===== src/rtl/serial_digit_adder.sv =====
// Digit-serial adder/subtractor: processes DIGIT bits per cycle over WIDTH/DIGIT cycles,
// then presents sum, carry-out and signed overflow for one DONE cycle and holds them.
module serial_digit_adder #(
  parameter int WIDTH = 8,
  parameter int DIGIT = 2
) (
  input  logic             clk,
  input  logic             rst,
  input  logic             start,
  input  logic             sub,
  input  logic [WIDTH-1:0] a,
  input  logic [WIDTH-1:0] b,
  input  logic             c_in,
  output logic             busy,
  output logic             done,
  output logic [WIDTH-1:0] sum,
  output logic             c_out,
  output logic             ovf
);

  localparam int N  = WIDTH / DIGIT;
  localparam int CW = (N > 1) ? $clog2(N) : 1;

  typedef enum logic [1:0] {IDLE, RUN, DONE} state_t;

  state_t           state, state_nx;
  logic [WIDTH-1:0] a_reg, b_reg, sr, next_sr;
  logic             carry;
  logic [CW-1:0]    cnt;
  logic [DIGIT-1:0] dsum;
  logic             dcarry, dc_msb, rc, last;

  // Ripple across the digit; dc_msb keeps the carry into the digit's top bit for ovf.
  always_comb begin
    dsum   = '0;
    rc     = carry;
    dc_msb = carry;
    for (int unsigned i = 0; i < DIGIT; i++) begin
      dc_msb  = rc;
      dsum[i] = a_reg[i] ^ b_reg[i] ^ rc;
      rc      = (a_reg[i] & b_reg[i]) | (rc & (a_reg[i] ^ b_reg[i]));
    end
    dcarry  = rc;
    next_sr = (sr >> DIGIT) | (WIDTH'(dsum) << (WIDTH - DIGIT));
  end

  assign last = (cnt == CW'(N - 1));
  assign busy = (state == RUN);
  assign done = (state == DONE);

  always_comb begin
    state_nx = state;
    case (state)
      IDLE:    if (start) state_nx = RUN;
      RUN:     if (last) state_nx = DONE;
      DONE:    state_nx = start ? RUN : IDLE;
      default: state_nx = IDLE;
    endcase
  end

  always_ff @(posedge clk) begin
    if (rst) state <= IDLE;
    else     state <= state_nx;
  end

  always_ff @(posedge clk) begin
    if (rst) begin
      a_reg <= '0;
      b_reg <= '0;
      sr    <= '0;
      carry <= 1'b0;
      cnt   <= '0;
      sum   <= '0;
      c_out <= 1'b0;
      ovf   <= 1'b0;
    end else if (state == RUN) begin
      a_reg <= a_reg >> DIGIT;
      b_reg <= b_reg >> DIGIT;
      carry <= dcarry;
      cnt   <= cnt + CW'(1);
      sr    <= next_sr;
      if (last) begin
        sum   <= next_sr;
        c_out <= dcarry;
        ovf   <= dcarry ^ dc_msb;
      end
    end else if (start) begin
      a_reg <= a;
      b_reg <= sub ? ~b : b;
      carry <= sub ? 1'b1 : c_in;
      cnt   <= '0;
      sr    <= '0;
    end
  end

endmodule


===== config.mk =====
export PLATFORM = ihp-sg13g2
export DESIGN_NAME = serial_digit_adder
export DESIGN_NICKNAME = d
export VERILOG_FILES = /design/src/rtl/serial_digit_adder.sv
export SDC_FILE = /design/constraint.sdc
export NUM_CORES = 1
export LEC_CHECK = 0
export ABC_AREA = 1
export ABC_CLOCK_PERIOD_IN_PS = 2150
export BUFFER_PORTS_ARGS = -buffer_cell sg13g2_buf_2
export CORE_MARGIN = 30
export CORE_UTILIZATION = 55
export DETAILED_ROUTE_END_ITERATION = 7
export PLACE_DENSITY = 0.9
export SLEW_MARGIN = 20
export SYNTH_ARGS = -nofsm -noshare
export SYNTH_HDL_FRONTEND = slang
export SYNTH_SLANG_ARGS = --single-unit
export TNS_END_PERCENT = 5

===== constraint.sdc =====
create_clock -name clk -period 2.15 [get_ports clk]
set_input_delay 0.1075 -clock clk [delete_from_list [all_inputs] [get_ports clk]]
set_output_delay 0.1075 -clock clk [all_outputs]
set_load 0.01 [all_outputs]

======== Word-level counts from Yosys, hierarchy flattened ========
Index checks and enable logic that the tools add are counted.
storage, ports and cells
  output and inout port bits .............. 12
  bits of input ports ..................... 21
  logic and storage cells ................. 51
  register bits ........................... 39
cells by class
  reduce and logical (&&, ||, !) cells .... 5
  multiplexer cells ....................... 16
  add/sub/neg operators ................... 1
  bitwise logic cells ..................... 13
  equal/unequal tests ..................... 5
operator list
  cell                                                                     number
  6-bit 2-to-1 mux                                                         4
  8-bit 2-to-1 mux                                                         3
  2-bit 2-to-1 mux                                                         4
  8-bit NOT                                                                1
  6-bit by 8-bit bitwise OR with 8-bit output                              1
  2-bit case mux with 3 select lines                                       1
  1-bit XOR                                                                5
  1-bit bitwise AND                                                        4
  2-bit equality test, second input constant                               2
  1-bit 2-to-1 mux                                                         4
  2-bit AND reduction                                                      2
  2-bit by 1-bit adder with 2-bit output, second input constant            1
  2-bit by 1-bit equality test with 1-bit output, second input constant    1
  2-bit zero test                                                          1
  2-bit by 1-bit inequality test with 1-bit output, second input constant  1
  2-bit inequality test, second input constant                             1
  1-bit bitwise OR                                                         2
  2-bit nonzero test                                                       1
  2-bit OR reduction                                                       1

======== Logic depth before layout (Yosys ltp) ========
Gate-level depths: netlist of the first run.
  depth in word-level cells ............... 6
  mapped depth ............................ 7
  depth with buffers taken out ............ 7

======== Worst setup path before layout of the first run ========
No wires, ideal clock.
  kind .................................... register to register
  start point ............................. register state[0]
  end point ............................... register sum[1]
  clock period less this slack ............ 0.885 ns
  slack ................................... 1.265 ns
  required time ........................... 2.027 ns
  arrival time ............................ 0.762 ns
  setup time .............................. 0.123 ns
  buffers on the path ..................... 1
  stages on the path, launching flop included .. 7
  cell sequence ........................... dfrbpq_1 inv_1 nor2_2 nand3_1 buf_2 o21ai_1 a21oi_1
between the ends
  word-level cells in the longest chain between the ends .. 2
RTL lines
  item                                            RTL line  text
  start, declared                                 26        state_t state, state_nx;
  start signal, assigned                          63        else state <= state_nx;
  2-bit by 1-bit equality test with 1-bit output  76        end else if (state == RUN) begin
  2-bit AND reduction (no line)                   -
  end signal, assigned                            83        sum <= next_sr;
  end, declared                                   16        output logic [WIDTH-1:0] sum,
No other way between the ends.
A chain may end at the register's enable or synchronous reset.

======== Final worst setup path of the first run ========
  start point ............................. register state[0]
  end point ............................... register ovf
between the ends
  word-level cells in the longest chain between the ends .. 2
RTL lines
  item                                            RTL line  text
  2-bit by 1-bit equality test with 1-bit output  76
  2-bit AND reduction (no line)                   -
  end signal, assigned                            85        ovf <= dcarry ^ dc_msb;
  end, declared                                   18        output logic ovf
No other way between the ends.

==> results of run 1 <==
-- worst reg2reg max path, stage by stage (launching register included) --
cell and delay (ns):
dfrbpq_1 0.18, inv_1 0.05, nor2_2 0.13, nand3_1 0.31
buf_1 0.19, inv_1 0.10, o21ai_1 0.08, a21oi_1 0.06
-- how the worst max path moves through the flow --
stage / from / slack, ns / endpoint
floorplan: state[0] / 1.26 / sum[1]
global placement: state[0] / 0.96 / ovf
detailed placement: state[0] / 0.92 / ovf
CTS: state[0] / 0.90 / sum[7]
global route: state[0] / 0.78 / ovf
finish: state[0] / 0.91 / ovf
-- logic make-up after synthesis --
group	synth area share (%)
other cells	0.2287
flops	57.13
compound gates	17.48
xor+xnor	4.117
buf+inv	6.405
simple gates	14.64
-- Yosys cell counts --
library cell | number | area [um^2]
a21oi_1 | 22 | 199.6
nand3_1 | 6 | 54.43
a221oi_1 | 4 | 58.06
inv_1 | 22 | 119.8
nor2_1 | 17 | 123.4
nor2b_1 | 5 | 45.36
buf_1 | 9 | 65.32
nand2_1 | 25 | 181.4
tiehi | 1 | 7.258
xor2_1 | 6 | 87.09
or2_1 | 1 | 9.072
xnor2_1 | 3 | 43.55
dfrbpq_1 | 37 | 1813
o21ai_1 | 16 | 145.2
nor2_2 | 3 | 32.66
buf_2 | 2 | 18.14
a22oi_1 | 14 | 151.9
nand2b_1 | 2 | 18.14
-- layout make-up --
type	count	area share [%]
Sequential cell	37	46.68
Multi-Input combinational cell	124	29.63
Timing Repair Buffer	45	9.907
Tie cell	37	6.916
Clock buffer	9	3.364
Inverter	22	3.084
Clock inverter	3	0.4206
-- power breakdown --
| part | switching, mW | internal, mW | total (mW) |
|---|---|---|---|
| combinational | 0.0625 | 0.0391 | 0.102 |
| sequential | 0.0108 | 0.963 | 0.974 |
| clock | 0.154 | 0.157 | 0.311 |
| total | 0.227 | 1.16 | 1.39 |
-- layer usage --
metal	track usage (%)	vias to the layer above
Metal1	-	806
Metal2	12.12	631
Metal3	6.464	17
Metal4	0.07591	0
Metal5	0	-
==> reports/qor.yml, run 1 <==
postCtsSetupRepairBufs: 0
wl_um: 5721
grt_use_total_pct: 4.499
syn_to_final_growth_pct: 22.36
synth_seq_cells: 37
finalWorstSetupSlack_ns: 0.9117
outcome: "complete, no violations"
holdBufCountCts: 0
hold_viol: 0
drv_slew: 0
gp_congestion: 0.5060
final_cell_mix: "dfrbpq_1 (37), tiehi (37), buf_2 (32)"
antenna_found_initial: 0
die_h_um: 136.0
path_buf_inv: 3
n_fill_cell: 296
yosysWarnings: 1
post_dp_cell_area_mm2: 0.003736
port_buffers: 32
clk_pin_slew_ns: 0.04
reg2reg_to: "ovf"
hold_ws_ns: 0.04358
setup_violations: 0
metal4WireLength_um: 108
drt_iter0_markers: 100
hp-class: "primary input to flip-flop"
synth_area_mm2: 0.003173
crit_fanout: 8
core_area_mm2: 0.005697
layout-drive-gt1-share_pct: 15.88
initial_utilization_pct: 55.70
htree_levels: 3
stdcell_count: 277
holdPathStages: 2
cts.path.max_buffers: 2
diodes: 0
crit_top_cell: "inv_1"
grt_pass1_wl_um: 8971
synthCells: 195
fin_util_pct: 68.15
cts_num_sinks: 37
worst_slew_pin_slew_ns: 0.3063
fin_worst_skew_ns: 0.003022
crit_slowest_cell: "nand3_1"
hp-start: "rst"
p_total_mw: 1.387
first_pass_iters: 4
wire_per_inst_um: 20.65
dieArea_mm2: 0.01849
top_layer: "Metal4"
vias: 1454
period_minus_slack_ns: 1.238
relSlewSlack_pct: 87.78
fmax_mhz: 807.6
reg2regPathDepth: 7
drc_errors: 0
place_hpwl_um: 4602
cts.repair.resized: 0
holdPathEnd: "cnt[1]"
overflow: 0
cpPeakStageDelay_ns: 0.31
wl_metal2_um: 3175
final_area_mm2: 0.003883
r2r-start: "state[0]"
crit_chain: "inv_1, nor2_2, nand3_1, buf_1, inv_1, o21ai_1, a21oi_1"
dpl.cell_count: 265
taps: 0
r2r_setup_slack_ns: 0.91
power_leakage_nw: 127.0
via_per_inst: 5.249
avgSynthCellArea_um2: 16.27
num-nets-final: 297
die_width_um: 136.0
io_pins: 33
worstPathArrival_ns: 1.34
grt_max_degree: 9
yosysSeqAreaShare_pct: 57.13
cts_buffers: 9
cp-start-kind: "flip-flop"
wl_metal3_um: 2437
crit_type: "flip-flop to flip-flop"
cap_violations: 0
drv_fanout: 0
finalCritPeriodShare_pct: 57.59
critPathCaptureType: "flip-flop"
cts_tree: "done"
root_buffer: "buf_4"
ant_nets: 0
rsz0062_at_grt: "false"
p_per_area_mw_per_mm2: 357.2
synth.distinct_cells: 18
fp-row-count: 20
cp.required_ns: 2.25
crit_family: "simple AND/OR/NAND/NOR gates"
dp_slack_ns: 0.9209
worstSetupPathDepth: 7
worstSkewPairLatency_ns: 0.22
ir_drop_uv: 3453
tns_ns: 0
multi_input_area_mm2: 0.001150
grt_pass1_vias: 1484
seq_area_mm2: 0.001813
Note: power is estimated with default switching activity, not from simulation.
==> run 2, diff against run 1 <==
- ABC_CLOCK_PERIOD_IN_PS: 2150 -> 1000
- CORE_UTILIZATION: 55 -> 50
- PLACE_DENSITY: 0.9 -> 0.86
- clock period: 2.15 -> 1 ns (I/O delays scaled with it)
==> reports/qor.yml, run 2 (synthesized netlist as in run 1, its figures left out) <==
fp-row-count: 21
first_pass_iters: 4
syn_to_final_growth_pct: 25.10
overflow: 0
dieArea_mm2: 0.01951
root_buffer: "buf_4"
outcome: "complete, no violations"
initial_utilization_pct: 50.48
dpl.cell_count: 269
vias: 1402
post_dp_cell_area_mm2: 0.003772
worstSkewPairLatency_ns: 0.22
wl_um: 5701
fin_util_pct: 63.15
dp_slack_ns: 0.03533
clk_pin_slew_ns: 0.04
fmax_mhz: 1019
grt_pass1_vias: 1444
finalCritPeriodShare_pct: 98.18
drt_iter0_markers: 75
layout-drive-gt1-share_pct: 18.37
drc_errors: 0
htree_levels: 3
grt_pass1_wl_um: 9050
grt_max_degree: 9
cts_num_sinks: 37
cts_tree: "done"
stdcell_count: 283
diodes: 0
hp-class: "primary input to flip-flop"
wire_per_inst_um: 20.14
grt_use_total_pct: 4.207
critPathCaptureType: "primary output"
die_width_um: 139.7
n_fill_cell: 335
wl_metal2_um: 3269
cap_violations: 0
taps: 0
period_minus_slack_ns: 0.9818
port_buffers: 32
worstPathArrival_ns: 0.93
rsz0062_at_grt: "true"
final_cell_mix: "dfrbpq_1 (37), tiehi (37), buf_2 (37)"
core_area_mm2: 0.006287
wl_metal3_um: 2341
num-nets-final: 303
crit_type: "flip-flop to primary output"
setup_violations: 0
hold_ws_ns: 0.01568
place_hpwl_um: 4616
p_total_mw: 2.994
crit_fanout: 8
io_pins: 33
final_area_mm2: 0.003970
cp-start-kind: "flip-flop"
fin_worst_skew_ns: 0.004603
die_h_um: 139.7
gp_congestion: 0.4969
tns_ns: 0
power_leakage_nw: 160.7
antenna_found_initial: 0
drv_fanout: 0
metal4WireLength_um: 90
drv_slew: 0
p_per_area_mw_per_mm2: 754.3
relSlewSlack_pct: 93.46
finalWorstSetupSlack_ns: 0.01816
ir_drop_uv: 10850
via_per_inst: 4.954
postCtsSetupRepairBufs: 0
hold_viol: 0
worst_slew_pin_slew_ns: 0.1641
cts_buffers: 9
cp.required_ns: 0.95
cts.path.max_buffers: 2
ant_nets: 0
run 2: final timing paths:
check | endpoint | startpoint | cells after the start | slack, ns
worst max-delay path | busy | state[0] | 5 | 0.02
worst max register to register | a_reg[5] | state[0] | 6 | 0.04
worst min-delay path | a_reg[3] | a[3] | 3 | 0.02
worst min register to register | sum[0] | sum[0] | 2 | 0.29
run 2: cell type report:
cell class	count	area [um^2]	share of cell area, %
Inverter	22	125.2	3.154
Clock buffer	9	130.6	3.291
Tie cell	37	268.5	6.764
Clock inverter	3	16.33	0.4113
Multi-Input combinational cell	124	1154	29.07
Sequential cell	37	1813	45.66
Timing Repair Buffer	51	462.7	11.65
run 2: routing by layer:
| metal | track usage, % | part of all wire [%] |
|---|---|---|
| Metal5 | 0 | 0 |
| Metal4 | 0 | 1.6 |
| Metal3 | 6.144 | 41 |
| Metal2 | 11.29 | 57 |
run 2: repair_timing:
item | 4_1_cts | 5_1_grt
hold buffers | 2 | 0
resized for setup | 1 | 5
endpoints found under the hold margin | 2 | 0
setup endpoints to repair | 1 | 14
run 2: worst max-delay path: stages, from the launching register on:
cell	delay [ns]
dfrbpq_1	0.19
inv_1	0.05
nor2_2	0.12
buf_1	0.13
buf_4	0.13
buf_2	0.09
run 2: power breakdown:
part / switching, mW / total (mW) / internal, mW
sequential: 0.0232 / 2.09 / 2.07
clock: 0.331 / 0.669 / 0.338
combinational: 0.136 / 0.232 / 0.0958
